===== src/rtl/io_device_endpoint_if.sv =====
// Bundle of all processor-side and peripheral-side signals for one device slot.
// The master modport is the processor plus peripheral environment; the slave
// modport is the endpoint itself.
interface io_device_endpoint_if #(
  parameter int WIDTH = 32,
  parameter int CW    = 3
);
  logic [WIDTH-1:0] dev_out_word;
  logic             enter_out;
  logic             done_out;
  logic [WIDTH-1:0] dev_in_word;
  logic             enter_in;
  logic             in_ack;
  logic [WIDTH-1:0] sink_data;
  logic             sink_valid;
  logic             sink_ready;
  logic [WIDTH-1:0] src_data;
  logic             src_valid;
  logic             src_ready;
  logic [CW-1:0]    fifo_count;

  modport master (
    output dev_out_word, enter_out, in_ack, sink_ready, src_data, src_valid,
    input  done_out, dev_in_word, enter_in, sink_data, sink_valid, src_ready,
           fifo_count
  );

  modport slave (
    input  dev_out_word, enter_out, in_ack, sink_ready, src_data, src_valid,
    output done_out, dev_in_word, enter_in, sink_data, sink_valid, src_ready,
           fifo_count
  );
endinterface


===== src/rtl/io_device_endpoint.sv =====
// Device-side responder for one processor I/O slot. Words written by the
// processor are acknowledged and buffered in a small FIFO that drains to a
// peripheral sink; words from a peripheral source are captured and offered to
// the processor with a four-phase enter_in/in_ack handshake.
module io_device_endpoint #(
  parameter int WIDTH = 32,
  parameter int DEPTH = 4,
  parameter int CW    = 3
) (
  input logic                 clk,
  input logic                 reset,
  io_device_endpoint_if.slave bus
);
  localparam int            AW         = $clog2(DEPTH);
  localparam logic [CW-1:0] FULL_COUNT = CW'(DEPTH);

  typedef enum logic {O_IDLE, O_ACK} oState_t;
  typedef enum logic [1:0] {I_IDLE, I_OFFER, I_RELEASE} iState_t;

  oState_t          oState_q, oState_d;
  iState_t          iState_q, iState_d;
  logic [WIDTH-1:0] mem_q [DEPTH];
  logic [AW-1:0]    wrPtr_q, wrPtr_d;
  logic [AW-1:0]    rdPtr_q, rdPtr_d;
  logic [CW-1:0]    count_q, count_d;
  logic [WIDTH-1:0] devIn_q, devIn_d;
  logic             push;
  logic             pop;

  // Output handshake: accept one word per enter_out high phase, only when the
  // FIFO has room as seen before this edge, then hold done_out until release.
  always_comb begin
    oState_d = oState_q;
    push     = 1'b0;
    case (oState_q)
      O_IDLE: begin
        if (bus.enter_out && (count_q != FULL_COUNT)) begin
          push     = 1'b1;
          oState_d = O_ACK;
        end
      end
      O_ACK: begin
        if (!bus.enter_out) begin
          oState_d = O_IDLE;
        end
      end
      default: oState_d = O_IDLE;
    endcase
  end

  // FIFO bookkeeping: pointers wrap naturally at the power-of-two depth and the
  // count only moves when exactly one of push/pop happens.
  always_comb begin
    pop     = (count_q != '0) && bus.sink_ready;
    wrPtr_d = wrPtr_q;
    rdPtr_d = rdPtr_q;
    count_d = count_q;
    if (push) begin
      wrPtr_d = wrPtr_q + AW'(1);
    end
    if (pop) begin
      rdPtr_d = rdPtr_q + AW'(1);
    end
    case ({push, pop})
      2'b10:   count_d = count_q + CW'(1);
      2'b01:   count_d = count_q - CW'(1);
      default: count_d = count_q;
    endcase
  end

  // Input handshake: capture a source word only when idle, offer it until the
  // processor acks, then wait for the ack to drop before accepting more.
  always_comb begin
    iState_d = iState_q;
    devIn_d  = devIn_q;
    case (iState_q)
      I_IDLE: begin
        if (bus.src_valid) begin
          devIn_d  = bus.src_data;
          iState_d = I_OFFER;
        end
      end
      I_OFFER: begin
        if (bus.in_ack) begin
          iState_d = I_RELEASE;
        end
      end
      I_RELEASE: begin
        if (!bus.in_ack) begin
          iState_d = I_IDLE;
        end
      end
      default: iState_d = I_IDLE;
    endcase
  end

  // State, pointer and captured-word registers; reset abandons everything.
  always_ff @(posedge clk) begin
    if (reset) begin
      oState_q <= O_IDLE;
      iState_q <= I_IDLE;
      wrPtr_q  <= '0;
      rdPtr_q  <= '0;
      count_q  <= '0;
      devIn_q  <= '0;
    end else begin
      oState_q <= oState_d;
      iState_q <= iState_d;
      wrPtr_q  <= wrPtr_d;
      rdPtr_q  <= rdPtr_d;
      count_q  <= count_d;
      devIn_q  <= devIn_d;
    end
  end

  // FIFO storage needs no reset since the count decides what is valid.
  always_ff @(posedge clk) begin
    if (push && !reset) begin
      mem_q[wrPtr_q] <= bus.dev_out_word;
    end
  end

  // Outputs are forced quiet while reset is asserted, even before the first
  // reset edge has cleared the state registers.
  assign bus.done_out    = (oState_q == O_ACK) && !reset;
  assign bus.enter_in    = (iState_q == I_OFFER) && !reset;
  assign bus.dev_in_word = reset ? '0 : devIn_q;
  assign bus.src_ready   = (iState_q == I_IDLE) && !reset;
  assign bus.fifo_count  = reset ? '0 : count_q;
  assign bus.sink_valid  = (count_q != '0) && !reset;
  assign bus.sink_data   = mem_q[rdPtr_q];

endmodule


===== src/flat_wrapper.sv =====
// flat-port wrapper written by rule: the top's interface ports become plain ports
module io_device_endpoint_flat 
#(
  parameter int WIDTH = 32,
  parameter int DEPTH = 4,
  parameter int CW    = 3
)
  (clk, reset, bus_dev_out_word, bus_enter_out, bus_in_ack, bus_sink_ready, bus_src_data, bus_src_valid, bus_done_out, bus_dev_in_word, bus_enter_in, bus_sink_data, bus_sink_valid, bus_src_ready, bus_fifo_count);
  io_device_endpoint_if #(.WIDTH(WIDTH), .CW(CW)) bus_i ();
  input logic clk;
  input logic reset;
  input wire logic [$bits(bus_i.dev_out_word)-1:0] bus_dev_out_word;
  input wire logic [$bits(bus_i.enter_out)-1:0] bus_enter_out;
  input wire logic [$bits(bus_i.in_ack)-1:0] bus_in_ack;
  input wire logic [$bits(bus_i.sink_ready)-1:0] bus_sink_ready;
  input wire logic [$bits(bus_i.src_data)-1:0] bus_src_data;
  input wire logic [$bits(bus_i.src_valid)-1:0] bus_src_valid;
  output wire logic [$bits(bus_i.done_out)-1:0] bus_done_out;
  output wire logic [$bits(bus_i.dev_in_word)-1:0] bus_dev_in_word;
  output wire logic [$bits(bus_i.enter_in)-1:0] bus_enter_in;
  output wire logic [$bits(bus_i.sink_data)-1:0] bus_sink_data;
  output wire logic [$bits(bus_i.sink_valid)-1:0] bus_sink_valid;
  output wire logic [$bits(bus_i.src_ready)-1:0] bus_src_ready;
  output wire logic [$bits(bus_i.fifo_count)-1:0] bus_fifo_count;
  assign bus_i.dev_out_word = bus_dev_out_word;
  assign bus_i.enter_out = bus_enter_out;
  assign bus_i.in_ack = bus_in_ack;
  assign bus_i.sink_ready = bus_sink_ready;
  assign bus_i.src_data = bus_src_data;
  assign bus_i.src_valid = bus_src_valid;
  assign bus_done_out = bus_i.done_out;
  assign bus_dev_in_word = bus_i.dev_in_word;
  assign bus_enter_in = bus_i.enter_in;
  assign bus_sink_data = bus_i.sink_data;
  assign bus_sink_valid = bus_i.sink_valid;
  assign bus_src_ready = bus_i.src_ready;
  assign bus_fifo_count = bus_i.fifo_count;
  io_device_endpoint #(.WIDTH(WIDTH), .DEPTH(DEPTH), .CW(CW)) u_core (.clk(clk), .reset(reset), .bus(bus_i));
endmodule

===== config.mk =====
export PLATFORM = asap7
export DESIGN_NAME = io_device_endpoint_flat
export DESIGN_NICKNAME = d
export VERILOG_FILES = /design/src/rtl/io_device_endpoint_if.sv /design/src/rtl/io_device_endpoint.sv /design/src/flat_wrapper.sv
export SDC_FILE = /design/constraint.sdc
export NUM_CORES = 1
export LEC_CHECK = 0
export ABC_AREA = 1
export BUFFER_PORTS_ARGS = -buffer_cell BUFx2_ASAP7_75t_R
export CAP_MARGIN = 10
export CORE_MARGIN = 1.5
export CORE_UTILIZATION = 58
export CORNER = BC
export DETAILED_ROUTE_END_ITERATION = 12
export PLACE_DENSITY_LB_ADDON = 0.1
export RECOVER_POWER = 25
export SLEW_MARGIN = 20
export SYNTH_ARGS = -nofsm -noshare
export SYNTH_HDL_FRONTEND = slang
export SYNTH_SLANG_ARGS = --single-unit

===== constraint.sdc =====
# times in ps, capacitances in fF
create_clock -name clk -period 220 [get_ports clk]
set_input_delay 22 -clock clk [delete_from_list [all_inputs] [get_ports clk]]
set_output_delay 22 -clock clk [all_outputs]
set_load 0.5 [all_outputs]

Word level (Yosys, flattened, before mapping)

Memory sizes are Yosys's and may differ from the RTL's. A register that Yosys moved wholly into a read port is not among the register bits.
Cells that the tools add are included.

Bits in writable memories: 128
Output and inout bits: 71
Word-level logic and storage cells: 48
Memories kept: 1
Register bits after elaboration: 42

Memory list:

| name         | words | bits a word | rd ports | clocked after Yosys merged registers in | wr ports | line                     | source |
|---|---|---|---|---|---|---|---|
| u_core.mem_q | 4     | 32          | 1        | 1                                       | 1        | io_device_endpoint.sv:22 | `logic [WIDTH-1:0] mem_q [DEPTH];` |

Muxes and demuxes: 15
Add/sub/neg operators: 4
Bitwise logic cells: 1
Reduce and logical (&&, ||, !) cells: 13
Equality and inequality tests: 8

Operators with widths:

| kind                | number |
|---|---|
| $mux 32             | 1 |
| $mux 2              | 5 |
| $logic_and 1x1->1   | 7 |
| $ne 2x2->1 const B  | 3 |
| $pmux 2 s3          | 1 |
| $pmux 3 s2          | 1 |
| $mux 1              | 5 |
| $add 2x1->2 const B | 2 |
| $eq 2x1->1 const B  | 2 |
| $eq 2x2->1 const B  | 2 |
| $add 3x1->3 const B | 1 |
| $mux 3              | 1 |
| $ne 3x3->1 const B  | 1 |
| $reduce_and 3->1    | 1 |
| $reduce_bool 3->1   | 1 |
| $sub 3x1->3 const B | 1 |
| $logic_not 2->1     | 1 |
| $pmux 1 s2          | 1 |
| $reduce_and 2->1    | 1 |
| $reduce_bool 2->1   | 1 |
| $logic_not 1->1     | 1 |
| $not 1->1           | 1 |

Logic depth before layout (Yosys ltp)

Gate-level depths: netlist of the first run.

Word-level depth: 7
Mapped depth: 8

Worst setup path before layout of the first run

OpenSTA, ideal clock, no wires.

Path type: reg-to-reg
From: reg u_core.count_q[1]
To: mem u_core.mem_q[1][15]
Buffers on the path: 2
Cell stages (with the launch flop): 8
Arrival: 180.1 ps
Setup slack: 25.3 ps
Cells stage by stage: DFFHQNx1 > NAND2x2 > OAI21x1 > NOR2x2 > BUFx6f > BUFx3 > AO21x1 > OAI21x1

Longest elaborated chain between the ends: 7

Ends and longest elaborated chain:

| what                         | line                      | source |
|---|---|---|
| start, declared              | io_device_endpoint.sv:25  | `logic [CW-1:0] count_q, count_d;` |
| start signal, assigned       | io_device_endpoint.sv:111 | `count_q <= count_d;` |
| $ne 3x3->1                   | io_device_endpoint.sv:37  | `if (bus.enter_out && (count_q != FULL_COUNT)) begin` |
| $logic_and 1x1->1            | io_device_endpoint.sv:37  |  |
| $mux 1                       | io_device_endpoint.sv:37  |  |
| $mux 1                       | io_device_endpoint.sv:35  | `case (oState_q)` |
| $logic_and 1x1->1            | io_device_endpoint.sv:118 | `if (push && !reset) begin` |
| $mux 1                       | io_device_endpoint.sv:118 |  |
| $mux 1 (not written as such) | io_device_endpoint.sv:119 | `mem_q[wrPtr_q] <= bus.dev_out_word;` |
| end, declared                | io_device_endpoint.sv:22  |  |

No other way between the ends.

==> run summary, run 1 <==
Register area share after synthesis -> 0.4223
Footprint of the multi-input gates -> 59.01 um^2
Worst-case hold slack -> 1.945 ps
Largest net degree at the start of global routing -> 52
Critical path class -> flop to primary output
Setup TNS after final layout -> -269.2 ps
Crit path max fanout -> 32
CTS tree -> done
PortBufs -> 140
Cell accounting for the most synthesized area -> DFFHQNx1
Clk pin slew, worst setup/hold paths -> 15 ps
Starting Density -> 0.5933
First-pass GRT wire length -> 4379 um
Mapped Cells -> 899
1st-iter DRT viols -> 188
Detailed-route via count -> 9250
DP Area -> 129.0 um^2
Avg WL per Cell -> 2.151 um
Final period utilization -> 1.051
Share of post-route cells with drive strength above 1 -> 0.3554
Violated checks -> negative setup slack
Worst-Skew Late Latency -> 63 ps
Std-Cell Rows -> 52
Post-synth top flop -> DFFHQNx1
Worst path buffer plus inverter count -> 4
Max-slew violations -> 0
Number of global-route vias before repair -> 8707
Sw Share -> 0.2975
Total track usage -> 0.1122
Final Skew -> 4.550 ps
Clock share of power -> 0.244
Clock sinks -> 172
Core ar. -> 200.2 um^2
PnR worst setup slack -> -11.32 ps
Final setup viols -> 32
Reg area -> 50.17 um^2
Dpl hpwl -> 1645 um
Routed length on M2 -> 987 um
Switch Pwr -> 1.257 mW
Largest delay share family, worst path -> buffers and inverters
Gpl congestion -> 0.5474
FFs w/ async S/R, synth -> 0
Layout area overhead -> 25.40%
# DRC -> 0
Worst endpoint required time -> 198 ps
Placed Cells -> 1101
Pre-antenna DRT Iters -> 6
Post-route antenna net violation count -> 0
Routed length on M4 -> 382 um
Pre-CTS setup slack -> 20.01 ps
Via-per-instance ratio -> 7.040
Yosys warns -> 1
Crit. End Element -> primary output
Cell with the most instances after synthesis -> AO21x1
Max layer used -> M5
Leak Pwr -> 86.63 nW
Chip width -> 17.31 um
Crit path cell chain -> BUFx6f, BUFx3, BUFx12f, AO21x1, NAND2x1, BUFx2
Yosys top cell area share -> 0.4223
Filler cell count -> 1005
Clock root buffer -> BUFx4
Diode count -> 0
Max Cap Violations -> 0
Die Span Y -> 17.31 um
H-Tree Depth -> 4
Worst Setup Start Kind -> flop
Synth top area cells -> DFFHQNx1 42%, AO21x1 17%, OAI21x1 13%
Least-Margin Pin Slew -> 162.9 ps
Total gr overflow -> 0
Max Freq -> 4.323 GHz
CTS buffer count -> 17
Fin. Hold Viols -> 0
Crit path arrival time -> 209 ps
Combinational Power Share -> 0.322
RSZ-0062 raised after global routing -> true
Final design area excluding fillers -> 148.9 um^2
Cell variety after synth -> 21
Int Pwr -> 2.968 mW
Post-route insts no fill -> 1314
Hold crit path type -> input pin to flop
Most common library cells after synthesis -> 228 x AO21x1, 172 x DFFHQNx1, 134 x OAI21x1
Seq pwr share -> 0.435
Clock buffer depth -> 2
Run status -> complete, but fails checks
DIE AREA -> 299.6 um^2
Crit-path slowest cell -> DFFHQNx2
WL M3 -> 1385 um
Biggest cell delay along the critical path -> 42 ps
Rel. slew slack -> 0.4910
Synth Register Bits -> 172
Syn_nets -> 969
Syn Area/Cell -> 0.1321 um^2
Mapped Area -> 118.8 um^2
Cell area power density -> 28370 nW/um^2
Total wire length -> 2826 um
Max IR drop VDD -> 8.659 mV
# IOs -> 141
Nets -> 1268
Fin crit period -> 231.3 ps
Flop2flop setup slack -> 4 ps
area by class of cell:
class,instances,share of cell area
inverter,80,0.02399
clock buffer,23,0.02937
timing repair buffer,351,0.1869
clock inverter,8,0.005776
timing repair inverter,1,0.0004895
multi-input combinational,575,0.3962
sequential,172,0.3369
tap,104,0.02036
cells by family (layout without fill, tap and decap cells):
group / after synthesis / count (layout) / synth area share
xor+xnor: 2 / 2 / 0.002701
buf+inv: 152 / 463 / 0.08079
simple gates: 171 / 171 / 0.1478
compound gates: 402 / 402 / 0.3463
flops: 172 / 172 / 0.4223
worst register-to-register path, stage delays in order (launching register included):
cell	delay (ps)
DFFHQNx1	53
NAND2x2	15
OAI21x1	17
NOR2x2	20
BUFx4	36
AO21x1	57
OAI21x1	7
cell usage in the layout, fill, tap and decap left out, types with 4 or more instances in the layout:
| master | n |
|---|---|
| BUFx2 | 313 |
| AO21x1 | 228 |
| DFFHQNx1 | 171 |
| OAI21x1 | 134 |
| INVx1 | 78 |
| NAND2x1 | 74 |
| NOR2x1 | 52 |
| NAND3x1 | 33 |
| OA22x2 | 32 |
| BUFx3 | 20 |
| BUFx10 | 17 |
| BUFx6f | 10 |
| INVx3 | 7 |
| AND3x1 | 5 |
| AND2x2 | 4 |
| AOI21x1 | 4 |
| BUFx4 | 4 |
| BUFx12f | 4 |
power groups by stage:
stage | registers (mW) | clock network (mW) | logic [mW]
after global placement | 1.87 | 0 | 1.20
after CTS | 1.84 | 1.03 | 1.31
after floorplan | 1.85 | 0 | 0.988
final | 1.84 | 1.03 | 1.36
after detailed placement | 1.87 | 0 | 1.21
after global routing | 1.85 | 1.06 | 1.42
through the flow:
stage | power, mW | util
final | 4.225 | 0.7440
after global routing | 4.338 | 0.7440
after CTS | 4.182 | 0.7359
after detailed placement | 3.084 | 0.6445
after global placement | 3.073 | 0.6445
after floorplan | 2.842 | -
repair_timing:
| action | in CTS | in global routing |
|---|---|---|
| hold buffers | 169 | 0 |
| cloned | 3 | 7 |
| resized for setup | 15 | 23 |
| setup endpoints to repair | 32 | 41 |
| hold endpoints to repair | 169 | 0 |
| setup buffers | 0 | 3 |
path summary, 6_finish.rpt:
| kind | depth (start not counted) | startpoint | endpoint |
|---|---|---|---|
| worst min-delay path | 5 | bus_dev_out_word[28] | u_core.mem_q[3][28] |
| worst max register to register | 6 | u_core.count_q[1] | u_core.mem_q[1][16] |
| worst min register to register | 3 | u_core.mem_q[3][2] | u_core.mem_q[3][2] |
| worst max-delay path | 6 | flop | bus_sink_data[5] |
state kept, by name (all words and copies together), names as in the netlist, named ones only:
signal / count
u_core.devIn_q: 32
u_core.rdPtr_q: 2
u_core.count_q: 3
u_core.mem_q: 128
u_core.oState_q: 1
u_core.iState_q: 2
u_core.wrPtr_q: 2
layer usage:
metal | vias up | GRT usage
M1 | 3627 | -
M2 | 4924 | 0.2427
M3 | 611 | 0.2309
M4 | 88 | 0.04666
M5 | 0 | 0.02507
M6 | 0 | 0
M7 | - | 0
No activity file was read; power rests on OpenSTA's default activity.
==> inputs of run 2 (changes only) <==
CORE_UTILIZATION = 45   (was 58)
GPL_TIMING_DRIVEN = 0   (was not set)
==> run 2 against run 1 <==
  * Final area is 4.4% higher
  * Non-clock buffer count is 64 higher
  * Final cell count is 6.0% higher
  * Flip-flop and latch count stayed put
  * Critical endpoint is now bus_sink_data[26]
  * First-iteration DRC count is 20% lower
  * Die area is 24% higher
  * The run still ends with negative setup slack unresolved
  * Setup slack worse by 3.2 ps
  * Combinational power hardly changed
==> run summary, run 2 (same netlist as run 1, synthesis figures left out) <==
Crit path max fanout -> 10 (was 32)
Flop2flop setup slack -> 5 ps (was 4 ps)
Number of global-route vias before repair -> 8805 (was 8707)
# DRC -> 0 (unchanged)
Worst endpoint required time -> 198 ps (about the same)
Final design area excluding fillers -> 155.4 um^2 (was 148.9 um^2)
Rel. slew slack -> 0.7961 (was 0.4910)
Fin crit period -> 234.5 ps (was 231.3 ps)
Critical R2R Launch -> u_core.count_q[1] (unchanged)
Leak Pwr -> 91.31 nW (was 86.63 nW)
Largest register FFs -> 128 (unchanged)
Crit. End Element -> primary output (unchanged)
Dpl hpwl -> 1922 um (was 1645 um)
CP Capture Point -> bus_sink_data[26] (was bus_sink_data[5])
Clk pin slew, worst setup/hold paths -> 14 ps (was 15 ps)
Cell area power density -> 28410 nW/um^2 (was 28370 nW/um^2)
Post-route antenna net violation count -> 0 (unchanged)
Worst Setup Start Kind -> flop (unchanged)
Fin. Hold Viols -> 0 (unchanged)
Routed length on M2 -> 1157 um (was 987 um)
Gpl congestion -> 0.5490 (was 0.5474)
Run status -> complete, but fails checks (unchanged)
Least-Margin Pin Slew -> 65.25 ps (was 162.9 ps)
DIE AREA -> 370.3 um^2 (was 299.6 um^2)
Worst-Skew Late Latency -> 65 ps (was 63 ps)
Diode count -> 0 (unchanged)
Layout area overhead -> 30.88% (was 25.40%)
Chip width -> 19.24 um (was 17.31 um)
Pre-CTS setup slack -> -8.127 ps (was 20.01 ps)
Max Freq -> 4.264 GHz (was 4.323 GHz)
Clock root buffer -> BUFx4 (unchanged)
CTS buffer count -> 17 (unchanged)
RSZ-0062 raised after global routing -> true (unchanged)
Via-per-instance ratio -> 6.667 (was 7.040)
Pre-antenna DRT Iters -> 3 (was 6)
Final Skew -> 4.652 ps (was 4.550 ps)
Critical path class -> flop to primary output (unchanged)
Clock buffer depth -> 2 (unchanged)
Violated checks -> negative setup slack (unchanged)
Post-route insts no fill -> 1393 (was 1314)
CTS tree -> done (unchanged)
WL M3 -> 1329 um (was 1385 um)
DP Area -> 132.3 um^2 (was 129.0 um^2)
Nets -> 1332 (was 1268)
Detailed-route via count -> 9287 (was 9250)
Starting Density -> 0.4602 (was 0.5933)
Final Util -> 0.6023 (was 0.7440)
First-pass GRT wire length -> 4406 um (was 4379 um)
Most frequent cells in the layout -> 375 x BUFx2, 228 x AO21x1, 170 x DFFHQNx1, 134 x OAI21x1, 78 x INVx1 (was 313 x BUFx2, 228 x AO21x1, 171 x DFFHQNx1, 134 x OAI21x1, 78 x INVx1)
Commonest non-fill, non-tap cell in the layout -> BUFx2 (unchanged)
Largest net degree at the start of global routing -> 17 (was 52)
Max IR drop VDD -> 12.66 mV (was 8.659 mV)
Crit path arrival time -> 213 ps (was 209 ps)
Placed Cells -> 1156 (was 1101)
Total wire length -> 2819 um (was 2826 um)
Worst r2r path cells -> 7 (was 6)
Total gr overflow -> 0 (unchanged)
PnR worst setup slack -> -14.53 ps (was -11.32 ps)
Clock sinks -> 172 (unchanged)
Hold crit path type -> input pin to flop (unchanged)
Share of post-route cells with drive strength above 1 -> 0.3898 (was 0.3554)
R2r endpoint -> u_core.mem_q[0][7] (was u_core.mem_q[1][16])
Core ar. -> 258.1 um^2 (was 200.2 um^2)
Routed length on M4 -> 252 um (was 382 um)
H-Tree Depth -> 4 (unchanged)
Std-Cell Rows -> 59 (was 52)
Total track usage -> 0.09181 (was 0.1122)
Biggest register -> u_core.mem_q (unchanged)
Final period utilization -> 1.066 (was 1.051)
Avg WL per Cell -> 2.024 um (was 2.151 um)
# IOs -> 141 (unchanged)
Final setup viols -> 31 (was 32)
1st-iter DRT viols -> 150 (was 188)
Max Cap Violations -> 0 (unchanged)
Die Span Y -> 19.24 um (was 17.31 um)
PortBufs -> 139 (was 140)
Max-slew violations -> 0 (unchanged)
Biggest regs -> u_core.mem_q: 128 flops, u_core.devIn_q: 32 flops, u_core.count_q: 3 flops (unchanged)
-- run 2: changes by cell type in the layout (fill, tap and decap cells not counted), sizes merged --
cell	change
CKINVDC	+3
BUF	+63
INV	-1
-- run 2: worst min-delay path by stage --
stage / start / endpoint / slack (ps) / depth (start not counted)
after detailed placement: bus_src_data[28] / u_core.devIn_q[28] / 39 / 2
after floorplan: bus_src_data[0] / u_core.devIn_q[0] / 28 / 1
after global placement: bus_src_data[14] / u_core.devIn_q[14] / 39 / 2
final: bus_src_valid / u_core.devIn_q[6] / 2 / 4
after CTS: bus_dev_out_word[5] / u_core.mem_q[3][5] / 0.008 / 5
after global routing: bus_dev_out_word[15] / u_core.mem_q[3][15] / 0.4 / 5
-- run 2: through the flow --
step                power [mW]  hold WS (ps)  TNS, ps
floorplan                2.842         27.55        0
global placement         3.108         39.04   -233.5
detailed placement       3.114         39.17   -206.0
CTS                      4.419      0.008459   -382.3
global route             4.538        0.3893   -658.1
finish                   4.415         1.913   -373.6
-- run 2: per-layer routing --
metal  GRT usage  share of wire
M4       0.03604          0.089
M2        0.2108           0.41
M7             0              0
M6             0              0
M5       0.02045          0.028
M3        0.1810           0.47
-- run 2: worst max-delay path, stage by stage, from the launching register on --
cell	delay [ps]
DFFHQNx2	52
BUFx6f	21
BUFx12f	15
AO21x1	16
AO21x1	18
NAND2x1	11
BUFx3	13
-- run 2: layout make-up --
cell class,count,area [um^2]
multi-input combinational,575,59.14
sequential,172,50.18
timing repair inverter,1,0.04374
buffer,72,6.867
tap,118,3.441
inverter,80,3.558
timing repair buffer,343,25.19
clock inverter,10,1.852
clock buffer,22,5.147
fill,1421,102.6
-- run 2: power breakdown --
part / internal (mW) / switching, mW / leakage, nW
sequential: 1.68 / 0.155 / 26.9
clock: 0.706 / 0.514 / 5.83
combinational: 0.723 / 0.640 / 58.5
total: 3.11 / 1.31 / 91.3
-- run 2: timing repair --
| action | CTS | global route |
|---|---|---|
| hold endpoints to repair | 168 | 4 |
| cloned | 2 | 0 |
| pin swaps | 0 | 2 |
| setup buffers | 3 | 4 |
| resized for setup | 34 | 6 |
| setup endpoints to repair | 62 | 149 |
| hold buffers | 192 | 4 |
==> inputs of run 3 (changes only) <==
CORE_UTILIZATION = 56   (was 45)
==> run 3 against run 2 <==
  * The flow still finishes with violations (negative setup slack)
  * Wire length down 0.39%
  * Fmax up 0.39%
  * Global-route usage up 1.9 points
  * Register-to-register slack about the same
  * Critical path type unchanged
==> run summary, run 3 (same netlist as run 1, synthesis figures left out) <==
Crit path max fanout -> 10 (unchanged)
Critical path's most frequent cell -> AO21x1 (unchanged)
Run status -> complete, but fails checks (unchanged)
Diode count -> 0 (unchanged)
Final Skew -> 3.578 ps (was 4.652 ps)
RSZ-0062 raised after global routing -> true (unchanged)
Gpl congestion -> 0.5698 (was 0.5490)
Share of post-route cells with drive strength above 1 -> 0.3903 (was 0.3898)
Starting Density -> 0.5713 (was 0.4602)
Core ar. -> 207.9 um^2 (was 258.1 um^2)
Critical R2R Launch -> u_core.count_q[1] (unchanged)
Filler cell count -> 1012 (was 1421)
Max Freq -> 4.281 GHz (was 4.264 GHz)
Worst endpoint required time -> 198 ps (about the same)
Final period utilization -> 1.062 (was 1.066)
Violated checks -> negative setup slack (unchanged)
Post-route antenna net violation count -> 0 (unchanged)
Worst-Skew Late Latency -> 63 ps (was 65 ps)
PortBufs -> 139 (unchanged)
Total track usage -> 0.1103 (was 0.09181)
Fin. Hold Viols -> 0 (unchanged)
Biggest cell delay along the critical path -> 48 ps (was 52 ps)
Max-slew violations -> 0 (unchanged)
Largest delay share family, worst path -> buffers and inverters (was flip-flops)
Pre-antenna DRT Iters -> 4 (was 3)
Clock buffer depth -> 2 (unchanged)
Detailed-route via count -> 9498 (was 9287)
Avg WL per Cell -> 2.032 um (was 2.024 um)
Dpl hpwl -> 1831 um (was 1922 um)
Commonest non-fill, non-tap cell in the layout -> BUFx2 (unchanged)
Cell area power density -> 27910 nW/um^2 (was 28410 nW/um^2)
Least-Margin Pin Slew -> 62.78 ps (was 65.25 ps)
Std-Cell Rows -> 53 (was 59)
# DRC -> 0 (unchanged)
Total wire length -> 2808 um (was 2819 um)
Critical path class -> flop to primary output (unchanged)
Crit path cell chain -> BUFx6f, BUFx12f, AO21x1, AO21x1, NAND2x1, BUFx2 (was BUFx6f, BUFx12f, AO21x1, AO21x1, NAND2x1, BUFx3)
Largest register FFs -> 128 (unchanged)
Largest net degree at the start of global routing -> 17 (unchanged)
Fin crit period -> 233.6 ps (was 234.5 ps)
Nets -> 1333 (was 1332)
Clock root buffer -> BUFx4 (unchanged)
Crit path arrival time -> 212 ps (was 213 ps)
Max IR drop VDD -> 10.15 mV (was 12.66 mV)
Most frequent cells in the layout -> 357 x BUFx2, 228 x AO21x1, 171 x DFFHQNx1, 134 x OAI21x1, 77 x INVx1 (was 375 x BUFx2, 228 x AO21x1, 170 x DFFHQNx1, 134 x OAI21x1, 78 x INVx1)
1st-iter DRT viols -> 116 (was 150)
Total gr overflow -> 0 (unchanged)
Number of global-route vias before repair -> 9047 (was 8805)
CTS tree -> done (unchanged)
HP Start -> bus_dev_out_word[0] (was bus_src_valid)
Rel. slew slack -> 0.8038 (was 0.7961)
Layout area overhead -> 30.23% (was 30.88%)
Crit. End Element -> primary output (unchanged)
CTS buffer count -> 17 (unchanged)
# IOs -> 141 (unchanged)
Biggest regs -> u_core.mem_q: 128 flops, u_core.devIn_q: 32 flops, u_core.count_q: 3 flops (unchanged)
Die Span Y -> 17.56 um (was 19.24 um)
Clk pin slew, worst setup/hold paths -> 13 ps (was 14 ps)
Via-per-instance ratio -> 6.873 (was 6.667)
Max Cap Violations -> 0 (unchanged)
PnR worst setup slack -> -13.61 ps (was -14.53 ps)
Biggest register -> u_core.mem_q (unchanged)
Final Util -> 0.7440 (was 0.6023)
Setup TNS after final layout -> -352.7 ps (was -373.6 ps)
Hold crit path type -> input pin to flop (unchanged)
Worst Setup Start Kind -> flop (unchanged)
First-pass GRT wire length -> 4392 um (was 4406 um)
DIE AREA -> 308.4 um^2 (was 370.3 um^2)
Leak Pwr -> 91.93 nW (was 91.31 nW)
Final setup viols -> 32 (was 31)
Worst-case hold slack -> 2.278 ps (was 1.913 ps)
Clock sinks -> 172 (unchanged)
Chip width -> 17.56 um (was 19.24 um)
H-Tree Depth -> 4 (unchanged)
Crit-path slowest cell -> DFFHQNx1 (was DFFHQNx2)
Worst path buffer plus inverter count -> 3 (unchanged)
[run 3: worst register-to-register path: stages (launching register included)]
cell      delay (ps)
DFFHQNx1          54
NAND2x2           15
INVx1             21
AOI21x1           22
NAND3x2           26
BUFx2             37
OAI21x1           19
NAND2x1           11
[run 3: final cells by class]
type / instances / area, um^2 / share of cell area
multi-input cells: 575 / 59.14 / 0.3824
flip-flops and latches: 172 / 50.17 / 0.3244
clock buffers: 19 / 4.039 / 0.02611
clock inverters: 13 / 1.691 / 0.01094
repair buffers: 346 / 25.91 / 0.1675
plain buffers: 71 / 7.057 / 0.04563
inverters: 80 / 3.558 / 0.02300
well taps: 106 / 3.091 / 0.01999
[run 3: metrics by stage]
stage	instances	cell area, um^2	setup slack (ps)	power (mW)
2_1_floorplan	899	118.8	25.28	2.842
3_3_place_gp	1144	132.0	1.440	3.099
3_5_place_dp	1144	132.0	2.128	3.109
4_1_cts	1373	153.5	-14.12	4.290
5_1_grt	1382	154.7	-21.19	4.429
6_report	1382	154.7	-13.61	4.317
[run 3: repair_timing]
item | 4_1_cts | 5_1_grt
cloned | 1 | 1
hold buffers | 191 | 4
gates resized for setup | 50 | 16
setup endpoints to repair | 32 | 129
setup buffers | 6 | 4
endpoints found under the hold margin | 168 | 4
pin swaps | 2 | 2
[run 3: path summary, 6_finish.rpt]
check / cells after the start / end / slack, ps
setup / recovery: 6 / bus_sink_data[22] / -14
setup reg to reg: 7 / u_core.mem_q[3][26] / 6
hold reg to reg: 3 / u_core.mem_q[3][29] / 43
hold / removal: 5 / u_core.mem_q[3][0] / 2
[run 3: power by group]
group / total, mW / internal (mW) / switching [mW]
clock: 1.08 / 0.563 / 0.516
sequential: 1.84 / 1.68 / 0.158
combinational: 1.40 / 0.753 / 0.648
total: 4.32 / 2.99 / 1.32
[run 3: per-layer routing]
metal	vias to the layer above	track usage	wire, um
M7	-	0	0
M6	0	0	0
M5	0	0.02400	80
M4	97	0.04398	312
M3	566	0.2292	1397
M2	5078	0.2383	1018
M1	3757	-	-
